## src/rtl/button_cond_pkg.sv

```systemverilog
// Shared types and helpers for the pushbutton conditioning stage.
//   state_e   : debounce FSM state encoding
//   cnt_width : bit width of a counter that must hold 0..max_val
//   max_u     : larger of two unsigned values
package button_cond_pkg;

  typedef enum logic [1:0] {
    ST_IDLE        = 2'd0,
    ST_DEB_PRESS   = 2'd1,
    ST_HELD        = 2'd2,
    ST_DEB_RELEASE = 2'd3
  } state_e;

  function automatic int unsigned cnt_width(input int unsigned max_val);
    return $clog2(max_val + 1);
  endfunction

  function automatic int unsigned max_u(input int unsigned a, input int unsigned b);
    return (a > b) ? a : b;
  endfunction

endpackage

```

## src/rtl/sync_2ff.sv

```systemverilog
// Generic 1-bit two-flop synchronizer for asynchronous board inputs.
//   clk : destination clock
//   rst : asynchronous active-high reset, clears both stages
//   d   : asynchronous input
//   q   : input synchronized to clk (two cycles of latency)
module sync_2ff (
  input  logic clk,
  input  logic rst,
  input  logic d,
  output logic q
);

  logic s1_q;
  logic s2_q;

  // Two back-to-back stages give the first one a full cycle to resolve.
  always_ff @(posedge clk or posedge rst) begin
    if (rst) begin
      s1_q <= 1'b0;
      s2_q <= 1'b0;
    end else begin
      s1_q <= d;
      s2_q <= s1_q;
    end
  end

  assign q = s2_q;

endmodule

```

## src/rtl/button_step_conditioner.sv

```systemverilog
// Turns a raw bouncing pushbutton into clean single-cycle step strobes,
// with optional auto-repeat while the button is held.
//   clk           : system clock
//   rst           : asynchronous active-high reset
//   btn_raw       : raw asynchronous pushbutton, active-high
//   step_pulse    : one-cycle strobe per accepted press or repeat
//   btn_level     : debounced button level
//   repeat_active : auto-repeat has fired during the current hold
module button_step_conditioner
  import button_cond_pkg::*;
#(
  parameter int unsigned DEB_CYCLES = 500000,
  parameter int unsigned REP_DELAY  = 25000000,
  parameter int unsigned REP_PERIOD = 5000000,
  parameter bit          REPEAT_EN  = 1'b1
) (
  input  logic clk,
  input  logic rst,
  input  logic btn_raw,
  output logic step_pulse,
  output logic btn_level,
  output logic repeat_active
);

  localparam int unsigned DEB_W = cnt_width(DEB_CYCLES);
  localparam int unsigned REP_W = cnt_width(max_u(REP_DELAY, REP_PERIOD));

  localparam logic [DEB_W-1:0] DEB_LAST        = DEB_W'(DEB_CYCLES - 1);
  localparam logic [REP_W-1:0] REP_DELAY_LAST  = REP_W'(REP_DELAY - 1);
  localparam logic [REP_W-1:0] REP_PERIOD_LAST = REP_W'(REP_PERIOD - 1);

  logic             btn_sync;
  state_e           state_q, state_d;
  logic [DEB_W-1:0] deb_cnt_q, deb_cnt_d;
  logic [REP_W-1:0] rep_cnt_q, rep_cnt_d;
  logic             first_done_q, first_done_d;
  logic             step_pulse_q, step_pulse_d;
  logic             btn_level_q, btn_level_d;
  logic             repeat_active_q, repeat_active_d;
  logic [REP_W-1:0] rep_target_c;

  sync_2ff u_sync (
    .clk (clk),
    .rst (rst),
    .d   (btn_raw),
    .q   (btn_sync)
  );

  // State and output registers.
  always_ff @(posedge clk or posedge rst) begin
    if (rst) begin
      state_q         <= ST_IDLE;
      deb_cnt_q       <= '0;
      rep_cnt_q       <= '0;
      first_done_q    <= 1'b0;
      step_pulse_q    <= 1'b0;
      btn_level_q     <= 1'b0;
      repeat_active_q <= 1'b0;
    end else begin
      state_q         <= state_d;
      deb_cnt_q       <= deb_cnt_d;
      rep_cnt_q       <= rep_cnt_d;
      first_done_q    <= first_done_d;
      step_pulse_q    <= step_pulse_d;
      btn_level_q     <= btn_level_d;
      repeat_active_q <= repeat_active_d;
    end
  end

  // Next-state, counters and registered-output inputs.
  always_comb begin
    state_d      = state_q;
    deb_cnt_d    = deb_cnt_q;
    rep_cnt_d    = rep_cnt_q;
    first_done_d = first_done_q;
    step_pulse_d = 1'b0;
    rep_target_c = first_done_q ? REP_PERIOD_LAST : REP_DELAY_LAST;

    case (state_q)
      ST_IDLE: begin
        if (btn_sync) begin
          state_d   = ST_DEB_PRESS;
          deb_cnt_d = '0;
        end
      end
      ST_DEB_PRESS: begin
        if (!btn_sync) begin
          state_d = ST_IDLE;
        end else if (deb_cnt_q == DEB_LAST) begin
          state_d      = ST_HELD;
          step_pulse_d = 1'b1;
          rep_cnt_d    = '0;
          first_done_d = 1'b0;
        end else begin
          deb_cnt_d = deb_cnt_q + DEB_W'(1);
        end
      end
      ST_HELD: begin
        if (!btn_sync) begin
          state_d   = ST_DEB_RELEASE;
          deb_cnt_d = '0;
        end else if (REPEAT_EN && (rep_cnt_q == rep_target_c)) begin
          step_pulse_d = 1'b1;
          rep_cnt_d    = '0;
          first_done_d = 1'b1;
        end else if (rep_cnt_q != '1) begin
          // Saturate so a long hold with repeat disabled never wraps.
          rep_cnt_d = rep_cnt_q + REP_W'(1);
        end
      end
      ST_DEB_RELEASE: begin
        // rep_cnt is frozen here so a short release glitch only delays repeats.
        if (btn_sync) begin
          state_d = ST_HELD;
        end else if (deb_cnt_q == DEB_LAST) begin
          state_d      = ST_IDLE;
          first_done_d = 1'b0;
        end else begin
          deb_cnt_d = deb_cnt_q + DEB_W'(1);
        end
      end
      default: begin
        state_d = ST_IDLE;
      end
    endcase

    btn_level_d     = (state_d == ST_HELD) || (state_d == ST_DEB_RELEASE);
    repeat_active_d = btn_level_d && first_done_d;
  end

  assign step_pulse    = step_pulse_q;
  assign btn_level     = btn_level_q;
  assign repeat_active = repeat_active_q;

endmodule

```

## config.mk

```make
export PLATFORM = asap7
export DESIGN_NAME = button_step_conditioner
export DESIGN_NICKNAME = d
export VERILOG_FILES = /design/src/rtl/button_cond_pkg.sv /design/src/rtl/sync_2ff.sv /design/src/rtl/button_step_conditioner.sv
export SDC_FILE = /design/constraint.sdc
export NUM_CORES = 1
export LEC_CHECK = 0
export ABC_AREA = 0
export BUFFER_PORTS_ARGS = -buffer_cell BUFx2_ASAP7_75t_R
export CAP_MARGIN = 15
export CORE_MARGIN = 2
export CORE_UTILIZATION = 68
export CORNER = BC
export DETAILED_ROUTE_END_ITERATION = 16
export PLACE_DENSITY = 0.95
export SYNTH_ARGS = -nofsm -noshare
export SYNTH_HDL_FRONTEND = slang
export SYNTH_SLANG_ARGS = --single-unit
```

## constraint.sdc

```tcl
# times in ps, capacitances in fF
create_clock -name clk -period 370 [get_ports clk]
set_clock_uncertainty 10 [all_clocks]
set_input_delay 18.5 -clock clk [delete_from_list [all_inputs] [get_ports clk]]
set_output_delay 18.5 -clock clk [all_outputs]
set_load 10 [all_outputs]
```

=== Word-level counts from Yosys, hierarchy flattened ===
Index checks and enable logic that the tools add are counted.

* Add/subtract/negate cells: 2
* Reductions and logical operators: 6
* Eq/ne operators: 15
* Multiplexer cells: 31

{| class="wikitable"
|+ Operator list
! kind !! count
|-
| 25-bit two-way mux || 6
|-
| 19-bit two-way mux || 5
|-
| 19-bit one-hot mux with 4 select lines || 1
|-
| 25-bit one-hot mux with 2 select lines || 1
|-
| 25-bit by 1-bit adder with 25-bit output, second input constant || 1
|-
| 25-bit == test || 1
|-
| 25-bit inequality test, second input constant || 1
|-
| 19-bit by 1-bit adder with 19-bit output, second input constant || 1
|-
| 19-bit == test, second input constant || 1
|-
| 2-bit two-way mux || 6
|-
| 1-bit two-way mux || 9
|-
| 2-bit == test, second input constant || 4
|-
| 2-bit one-hot mux with 4 select lines || 1
|-
| 2-bit by 1-bit inequality test with 1-bit output, second input constant || 3
|-
| 2-bit inequality test, second input constant || 3
|-
| 5-bit AND reduction || 1
|-
| 4-bit AND reduction || 1
|-
| 3-bit inequality test, second input constant || 1
|-
| 1-bit one-hot mux with 3 select lines || 1
|-
| 2-bit by 1-bit == test with 1-bit output, second input constant || 1
|-
| 2-bit zero test || 1
|-
| 1-bit one-hot mux with 2 select lines || 1
|-
| 2-bit nonzero test || 1
|-
| 1-bit logical AND || 1
|-
| 1-bit logical OR || 1
|}

* Bits of input ports: 3
* Bits in registers: 52
* Output and inout bits: 3
* Logic and storage cells: 63

=== Longest topological paths before layout ===
Gate-level depths: netlist of the first run.

* Depth after elaboration: 7
* Depth in mapped cells: 9
* Mapped depth without buffers: 7

=== Cells and area by module ===
A second synthesis of the first run with hierarchy kept.

* Cell total of the unflattened synthesis: 370
* Area total of the unflattened synthesis: 48.070 µm²

{| class="wikitable"
|+ By module, submodules not included
! module !! area an instance (µm²) !! instances !! sequential area each (µm²) !! cells an instance
|-
| button_step_conditioner || 47.050 || 1 || 18.575 || 364
|-
| sync_2ff || 1.021 || 1 || 0.758 || 6
|}

=== Worst setup path before layout of the first run ===
OpenSTA, ideal clock, no wires.

* Path type: register to register
* Start point: register rep_cnt_q[5]
* End point: register rep_cnt_q[22]
* Buffers on the path: 0
* Data required time: 345.4 ps
* Setup time: 14.6 ps
* Arrival: 232.5 ps
* Stages on the path, launching flop included: 7
* Clock period less this slack: 257.1 ps
* Setup slack: 112.9 ps
* Path through: DFFASRHQNx1 > OR5x1 > OR3x1 > OR5x1 > NOR2x1 > AND5x1 > AO21x2

* Cells in the longest elaborated chain, start to end: 5
* Elaborated cells between the ends (all ways): 9
* Classes of those cells: add/sub: 1; eq/ne: 3; mux: 4; reduce/logical: 1

{| class="wikitable"
|+ Ends and longest elaborated chain
! element !! line !! text
|-
| start: declaration || button_step_conditioner.sv:35 || <nowiki>logic [REP_W-1:0] rep_cnt_q, rep_cnt_d;</nowiki>
|-
| start signal: assignment || button_step_conditioner.sv:62 || <nowiki>rep_cnt_q <= rep_cnt_d;</nowiki>
|-
| 25-bit by 1-bit adder with 25-bit output || button_step_conditioner.sv:108 || <nowiki>rep_cnt_d = rep_cnt_q + REP_W'(1);</nowiki>
|-
| 25-bit two-way mux || button_step_conditioner.sv:106 || <nowiki>end else if (rep_cnt_q != '1) begin</nowiki>
|-
| 25-bit two-way mux || button_step_conditioner.sv:102 || <nowiki>end else if (REPEAT_EN && (rep_cnt_q == rep_target_c)) begin</nowiki>
|-
| 25-bit two-way mux || button_step_conditioner.sv:99 || <nowiki>if (!btn_sync) begin</nowiki>
|-
| 25-bit one-hot mux with 2 select lines || button_step_conditioner.sv:79 || <nowiki>case (state_q)</nowiki>
|}

Parallel ways exist; a longest one is shown, timed or not. The select of a mux whose other input is x is not followed.
A chain may end at the register's enable or synchronous reset.

=== Final worst setup path of the first run ===
* Start point: register rep_cnt_q[5]
* End point: register rep_cnt_q[12]

The elaborated chain is that of the path after synthesis.

==> flow_summary.toml, run 1 <==
[yosys]
syn_avg_cell_area_um2 = 0.1344
ys_types = 34
synthTopCellsByCount = "DFFASRHQNx1 (51), INVx1 (44), OR3x1 (30)"
synthArstFlopShare = 1.000
synthTopCellsByArea = "DFFASRHQNx1 (41%), OR3x1 (5.5%), OR4x1 (4.7%), INVx1 (4.0%), AND3x1 (3.9%)"
syn_inst = 354
netlist_area_um2 = 47.56
synth_flop_cell = "DFFASRHQNx1"
synth-seq-cells = 51
synth-seq-area-share = 0.4065
yosysWarnings = 1
synth_area_leader_cell = "DFFASRHQNx1"
yosysMostFrequentCell = "DFFASRHQNx1"
yosysTopAreaCellShare = 0.4065

[worst_setup_path]
crit_arrival_ps = 320
worstPathMaxFanout = 13
cp-start-kind = "flip-flop"
required_ps = 389
critPathCaptureType = "flip-flop"
path_class = "reg -> reg"

[routing]
ant_nets = 0
drc = 0
firstDrtPassIters = 4
num_vias = 3608
detail_route.wl_per_cell_um = 1.866
drt_wl_total_um = 862
viasPerCell = 7.810
drtIter0Drc = 194

[timing]
setup_viol = 0
fmax_ghz = 3.317
rsz0062_at_grt = "false"
whs_ps = -0.8515
worst_pin_slew_ps = 157.3
fin_setup_tns_ps = 0
fin_crit_sh = 0.8148
period_minus_slack_ps = 301.5
finalMaxSlewViolations = 0
maxSlewHeadroom = 0.5086
hold_viol = 5

[pwr]
power_w = 0.0002536
vdd_drop_max_uv = 1808
power_density_nw_per_um2 = 4958
p_leak_nw = 23.30

[global_routing]
grt_overflow = 0
grt_pass1_vias = 3107
grt_pass1_wl_mm = 1.456
grt_max_degree = 30
grt_usage = 0.06951

[hold_path]
hp-class = "in -> async"

[finish]
layout-drive-gt1-share = 0.1592
final_nets = 404
fillCellCount = 333
synthToLayoutAreaGrowth_pct = 7.541
instances_no_fill = 462
antenna_cells = 0

[cts]
clock_latency_ps = 44
cts_tree = "done"
root_buffer = "BUFx2"
cts.sink_count = 51
cts_resized = 0
htreeDepth = 2
clkSlewWorstSetupHoldPaths_ps = 34
cts_hold_buf = 4
cts_buffers = 5
clockBufferDepth = 2
post-cts-setup-buffer-count = 0

[floorplanning]
ios = 6
core_area_um2 = 66.92
initial_core_util = 0.7107
rows = 30
die_x_um = 12.36
die-area_um2 = 152.8
fp.dieH_um = 12.36

[placed_design]
post-dp-hpwl_um = 625
placedCellCount = 450
place_congestion = 0.6006
io_buffers = 5

[job]
cap_violations = 0

[run_status]
status = "finished, violations left"
violations = "hold timing"
-- cell families after synthesis --
kind of cell | synth area share
AND/OR/NAND/NOR | 0.3338
flip-flops | 0.4065
AO/OA/AOI/OAI | 0.1594
buffers and inverters | 0.08246
XOR/XNOR | 0.01686
other | 0.0009197
-- where the power goes --
part	leakage [nW]	total, W	internal (W)	switching [W]
clock	0.554	0.000109	0.0000422	0.0000669
combinational	17.6	0.0000209	0.00000554	0.0000153
sequential	5.15	0.000124	0.000119	0.00000440
total	23.3	0.000254	0.000167	0.0000866
-- metrics by stage --
step	util	hold WS [ps]	worst slack, ps	area, um^2
6_report	0.7643	-0.8515	68.53	51.15
2_1_floorplan	-	-1.472	112.9	49.75
4_1_cts	0.7643	0.09422	75.86	51.15
5_1_grt	0.7643	2.042	63.09	51.15
3_5_place_dp	0.7486	9.664	82.69	50.10
3_3_place_gp	0.7486	9.613	83.67	50.10
-- flip-flops by register name, summed over array words and instances, names as in the netlist --
register	cells
state_q	1
btn_level	1
deb_cnt_q	19
repeat_active	1
u_sync.s1_q	1
first_done_q	1
u_sync.q	1
step_pulse	1
rep_cnt_q	25
-- worst max-delay path, stage by stage (launching register included) --
cell	delay [ps]
DFFASRHQNx1	61
OR5x1	48
OR4x1	45
NOR2x1	37
AND2x2	37
NOR2x2	24
AOI22x1	18
-- routing by layer --
layer | track usage | vias up | part of all wire | wire length, um
M1 | - | 1314 | - | -
M2 | 0.1706 | 1968 | 0.35 | 299
M3 | 0.1371 | 304 | 0.50 | 434
M4 | 0.01832 | 22 | 0.13 | 116
M5 | 0.01234 | 0 | 0.014 | 12
M6 | 0 | 0 | 0 | 0
M7 | 0 | - | 0 | 0
-- placed cells by master (no fill, tap or decap) --
master,synthesis,layout
AND2x2,9,9
AND2x4,1,1
AND3x1,21,21
AND4x1,12,12
AND5x1,8,8
AO21x1,13,13
AO21x2,2,2
AO221x1,2,2
AO22x1,4,4
AO32x1,6,6
AOI21x1,8,8
AOI22x1,3,3
BUFx12,0,1
BUFx2,15,15
BUFx3,0,2
DFFASRHQNx1,51,51
INVx1,44,44
INVx2,1,1
INVx4,0,1
NAND2x1,17,17
NAND3x1,2,2
NOR2x1,16,16
NOR2x2,2,2
OA21x2,11,11
OA31x2,1,1
OAI21x1,11,11
OAI22x1,5,5
OR2x2,12,12
OR3x1,30,30
OR3x4,1,1
OR4x1,22,22
OR5x1,12,12
TIEHIx1,1,51
XNOR2x2,4,4
XOR2x2,1,1
-- final timing paths --
path / cells after the start / startpoint / endpoint / slack [ps]
worst max-delay path: 6 / rep_cnt_q[5] / rep_cnt_q[12] / 69
worst min-delay path: 2 / rst / deb_cnt_q[3] / -0.9
worst max register to register: 6 / rep_cnt_q[5] / rep_cnt_q[12] / 69
worst min register to register: 1 / u_sync.s1_q / u_sync.q / 23
max in group asynchronous: 3 / rst / rep_cnt_q[12] / 267
min in group clk: 5 / btn_raw / u_sync.s1_q / 8
-- final cells by class --
cell class,instances,area [um^2],share of cell area
Timing Repair Buffer,11,0.8311,0.01625
Clock inverter,1,0.08748,0.001710
Clock buffer,7,0.6707,0.01311
Tie cell,51,2.231,0.04361
Inverter,45,1.983,0.03877
Tap cell,60,1.750,0.03421
Sequential cell,51,19.33,0.3780
Multi-Input combinational cell,236,24.26,0.4743
Note: power is estimated with default switching activity, not from simulation.
==> run 2, diff against run 1 <==
ABC_AREA = 1   (was 0)
CORE_UTILIZATION = 63   (was 68)
PLACE_DENSITY = 0.89   (was 0.95)
clock period = 290 ps   (was 370 ps; I/O delays follow)
==> run 2 against run 1 <==
The run now ends clean; synthesized area rose by 21%; clock-buffer cell count did not move; sequential share of layout area fell by 7.2 points; synthesized cell count rose by 25%; final cell count rose by 26%; sequential power rose by 31%; worst setup slack got worse by 48 ps; via count rose by 1.6%; critical path type unchanged.
==> flow_summary.toml, run 2 <==
[run_status]
status = "complete, no violations"

[finish]
largest-register = "rep_cnt_q"
top_regs = "rep_cnt_q (25), deb_cnt_q (19)"
final_nets = 515
layout_commonest_cell = "NAND2x1"
synthToLayoutAreaGrowth_pct = 9.461
antenna_cells = 0
largest_reg_flops = 25
layout-drive-gt1-share = 0.2281
final_cell_mix = "NAND2x1 (93), INVx1 (62), DFFASRHQNx1 (51), TIEHIx1 (51), NOR2x1 (48)"
fin_util = 0.7231

[cts]
clkSlewWorstSetupHoldPaths_ps = 34
cts_hold_buf = 5
cts.sink_count = 51
cts_tree = "done"
clockBufferDepth = 2
htreeDepth = 2
cts_buffers = 5
root_buffer = "BUFx2"
post-cts-setup-buffer-count = 0
clock_latency_ps = 43
cts_resized = 0

[pwr]
swShare = 0.3470
power_frac_clock = 0.407
power_frac_comb = 0.121
seq_power_share = 0.472
power_density_nw_per_um2 = 5481
vdd_drop_max_uv = 2236
p_int_w = 0.0002258
power.switching_w = 0.0001200
p_leak_nw = 32.56

[routing]
num_vias = 3664
drtIter0Drc = 63
wl_m4_um = 92
drc = 0
firstDrtPassIters = 4
drt_wl_total_um = 909
m3_length_um = 460
drt-m2-wl_um = 347
detail_route.wl_per_cell_um = 1.565
ant_nets = 0
viasPerCell = 6.306

[global_routing]
grt_pass1_vias = 3448
grt_usage = 0.06424
grt_overflow = 0
grt_max_degree = 52
grt_pass1_wl_mm = 1.587

[yosys]
syn_inst = 443
ys_types = 31
syn_avg_cell_area_um2 = 0.1301
synth_area_leader_cell = "DFFASRHQNx1"
synthTopCellsByArea = "DFFASRHQNx1 (34%), NAND2x1 (14%), NAND2x2 (11%), NOR2x1 (7.3%), INVx1 (4.7%)"
synthTopCellsByCount = "NAND2x1 (93), INVx1 (62), DFFASRHQNx1 (51)"
synthArstFlopShare = 1.000
yosysMostFrequentCell = "NAND2x1"
yosysWarnings = 1
netlist_area_um2 = 57.64
synth-seq-cells = 51
yosysTopAreaCellShare = 0.3354
synth_flop_cell = "DFFASRHQNx1"
synth-seq-area-share = 0.3354

[placed_design]
pre_cts_slack_ps = 27.48
place_congestion = 0.5854
post-dp-hpwl_um = 710.7
io_buffers = 5

[worst_setup_path]
worstPathMaxFanout = 9
rr_endpoint = "rep_cnt_q[3]"
crit_arrival_ps = 289
cp-start-kind = "flip-flop"
rr_worst_depth = 11
worstReg2RegStart = "rep_cnt_q[0]"
required_ps = 310
r2r_setup_slack_ps = 21
critPathCaptureType = "flip-flop"
path_class = "reg -> reg"

[floorplanning]
die-area_um2 = 184.0
fp.dieH_um = 13.56
rows = 34
initial_core_util = 0.6606
ios = 6
die_x_um = 13.56
core_area_um2 = 87.25

[timing]
fin_crit_sh = 0.9285
timing.final.ws_setup_ps = 20.75
fmax_ghz = 3.714
fin_setup_tns_ps = 0
hold_viol = 0
period_minus_slack_ps = 269.3
maxSlewHeadroom = 0.6383
setup_viol = 0
rsz0062_at_grt = "false"
finalMaxSlewViolations = 0
worst_pin_slew_ps = 115.7

[hold_path]
hp-class = "in -> async"

[job]
cap_violations = 0
-- run 2: metrics by stage --
| stage | hold slack [ps] | power (W) | cells | area, um^2 |
|---|---|---|---|---|
| 3_5_place_dp | 5.947 | 0.0002085 | 568 | 61.97 |
| 3_3_place_gp | 5.702 | 0.0002078 | 568 | 61.97 |
| 4_1_cts | 4.085 | 0.0003468 | 581 | 63.09 |
| 6_report | 4.062 | 0.0003458 | 581 | 63.09 |
| 5_1_grt | 4.333 | 0.0003573 | 581 | 63.09 |
| 2_1_floorplan | -5.472 | 0.0002035 | 493 | 59.82 |
-- run 2: power groups by stage --
stage	combinational, W	clock (W)	sequential (W)
after global placement	0.0000397	0	0.000168
after floorplan	0.0000362	0	0.000167
after global routing	0.0000449	0.000149	0.000164
after detailed placement	0.0000402	0	0.000168
final	0.0000420	0.000141	0.000163
after CTS	0.0000418	0.000142	0.000163
-- run 2: area by class of cell --
type                            count  area [um^2]
Multi-Input combinational cell    314        33.93
Fill cell                         461        24.16
Sequential cell                    51        19.33
Inverter                           69        3.193
Tie cell                           51        2.231
Tap cell                           68        1.983
Timing Repair Buffer               20        1.662
Clock buffer                        7       0.6707
Clock inverter                      1      0.08748
-- run 2: how the worst max path moves through the flow --
stage                    end  slack [ps]         start
3_3_place_gp    rep_cnt_q[2]          33  rep_cnt_q[0]
4_1_cts         rep_cnt_q[3]          21  rep_cnt_q[0]
5_1_grt         rep_cnt_q[3]          10  rep_cnt_q[0]
3_5_place_dp    rep_cnt_q[3]          27  rep_cnt_q[0]
2_1_floorplan  rep_cnt_q[20]          39  rep_cnt_q[0]
6_report        rep_cnt_q[3]          21  rep_cnt_q[0]
-- run 2: layer usage --
layer,share of wire,global-route usage,up-vias
M1,-,-,1450
M2,0.38,0.1574,2018
M3,0.51,0.1325,185
M4,0.10,0.01261,11
M5,0.011,0.008012,0
M6,0,0,0
M7,0,0,-
-- run 2: worst max-delay path, cell delays in order (launching register included) --
cell,delay [ps]
DFFASRHQNx1,56
NOR2x2,18
NAND2x2,22
NOR2x2,15
NAND2x2,14
NOR2x2,10
AOI21x1,30
INVx4,9
OAI21x1,13
BUFx3,32
NAND2x2,12
NAND2x2,8
-- run 2: kinds of logic (layout without fill, tap and decap cells) --
group / count (synthesis) / count (layout) / synth area share
flops: 51 / 51 / 0.3354
xor+xnor: 8 / 8 / 0.02226
buf+inv: 77 / 97 / 0.07513
compound gates: 55 / 55 / 0.1047
other cells: 1 / 51 / 0.0007589
simple gates: 251 / 251 / 0.4617
==> run 3, diff against run 2 <==
RECOVER_POWER = 50   (was not set)
==> run 3 against run 2 <==
Core utilization barely moved; critical path depth did not move; via count rose by 0.41%; critical path type unchanged; largest cell class unchanged.
==> flow_summary.toml, run 3 (same netlist as run 2, synthesis figures left out) <==
[finish]
fin_util = 0.7229
final_nets = 515
synthToLayoutAreaGrowth_pct = 9.435
antenna_cells = 0
top_regs = "rep_cnt_q (25), deb_cnt_q (19)"
largest-register = "rep_cnt_q"
largest_reg_flops = 25
layout-drive-gt1-share = 0.2281
layout_commonest_cell = "NAND2x1"
final_cell_mix = "NAND2x1 (93), INVx1 (62), DFFASRHQNx1 (51), TIEHIx1 (51), NOR2x1 (48)"

[pwr]
seq_power_share = 0.471
power.switching_w = 0.0001204
power_frac_comb = 0.121
power_frac_clock = 0.408
p_int_w = 0.0002257
swShare = 0.3478
vdd_drop_max_uv = 2247
p_leak_nw = 32.54
power_density_nw_per_um2 = 5487

[global_routing]
grt_max_degree = 52
grt_pass1_vias = 3448
grt_overflow = 0
grt_usage = 0.06424
grt_pass1_wl_mm = 1.587

[timing]
setup_viol = 0
whs_ps = 5.786
period_minus_slack_ps = 268.9
maxSlewHeadroom = 0.4747
hold_viol = 0
finalMaxSlewViolations = 0
fin_crit_sh = 0.9272
fmax_ghz = 3.719
rsz0062_at_grt = "false"
worst_pin_slew_ps = 168.1
fin_setup_tns_ps = 0

[cts]
clkSlewWorstSetupHoldPaths_ps = 34
cts_buffers = 5
cts.sink_count = 51
cts_tree = "done"
root_buffer = "BUFx2"
clockBufferDepth = 2
htreeDepth = 2
clock_latency_ps = 43
post-cts-setup-buffer-count = 0

[job]
cap_violations = 0

[routing]
viasPerCell = 6.332
ant_nets = 0
drt-m2-wl_um = 347
wl_m4_um = 92
m3_length_um = 463
drc = 0
drt_wl_total_um = 913
num_vias = 3679
firstDrtPassIters = 4
drtIter0Drc = 61
detail_route.wl_per_cell_um = 1.571

[run_status]
status = "complete, no violations"

[floorplanning]
die_x_um = 13.56
ios = 6
initial_core_util = 0.6606
die-area_um2 = 184.0
core_area_um2 = 87.25
fp.dieH_um = 13.56
rows = 34

[worst_setup_path]
worstPathMaxFanout = 9
required_ps = 310
path_class = "reg -> reg"
cp-start-kind = "flip-flop"
crit_arrival_ps = 289
critPathCaptureType = "flip-flop"

[hold_path]
hp-class = "in -> reg"

[placed_design]
post-dp-hpwl_um = 710.7
io_buffers = 5
place_congestion = 0.5854
==> run 3: worst paths after layout <==
path	from	endpoint	slack, ps	cells after the start
setup reg to reg	rep_cnt_q[0]	rep_cnt_q[3]	21	11
max in group asynchronous	rst	rep_cnt_q[22]	216	4
hold / removal	btn_raw	u_sync.s1_q	6	5
min in group asynchronous	rst	u_sync.s1_q	17	4
setup / recovery	rep_cnt_q[0]	rep_cnt_q[3]	21	11
hold reg to reg	u_sync.s1_q	u_sync.q	22	1
==> run 3: per-layer routing <==
layer,vias to the layer above,part of all wire,global-route usage
M1,1450,-,-
M2,2031,0.38,0.1574
M3,189,0.51,0.1325
M4,9,0.10,0.01261
M5,0,0.0099,0.008012
M6,0,0,0
M7,-,0,0
==> run 3: area by class of cell <==
cell class / instances / area, um^2
inverter: 69 / 3.193
clock inverter: 1 / 0.08748
tie: 51 / 2.231
fill: 462 / 24.17
clock buffer: 7 / 0.6707
sequential: 51 / 19.33
tap: 68 / 1.983
multi-input combinational: 314 / 33.93
timing repair buffer: 20 / 1.648
==> run 3: critical path: stages (launching register included) <==
cell and delay (ps):
DFFASRHQNx1 56, NOR2x2 18, NAND2x2 22, NOR2x2 16, NAND2x2 14, NOR2x2 10, AOI21x1 29, INVx4 9
OAI21x1 13, BUFx3 32, NAND2x2 12, NAND2x2 8
==> run 3: per-stage QoR <==
stage | setup WS, ps | total power [W] | cell area (um^2) | cells
3_3_place_gp | 33.30 | 0.0002078 | 61.97 | 568
4_1_cts | 21.04 | 0.0003468 | 63.09 | 581
3_5_place_dp | 27.48 | 0.0002085 | 61.97 | 568
5_1_grt | 9.634 | 0.0003571 | 63.07 | 581
6_report | 21.12 | 0.0003461 | 63.07 | 581
2_1_floorplan | 38.57 | 0.0002035 | 59.82 | 493
==> run 3: repair_timing <==
action / 4_1_cts / 5_1_grt
hold buffers: 5 / 0
resized for setup: 0 / 0
endpoints found under the hold margin: 52 / 0
==> run 3: power groups by stage <==
stage,Clock (W),Combinational [W],Sequential [W]
floorplan,0,0.0000362,0.000167
global placement,0,0.0000397,0.000168
detailed placement,0,0.0000402,0.000168
CTS,0.000142,0.0000418,0.000163
global route,0.000149,0.0000447,0.000164
finish,0.000141,0.0000419,0.000163
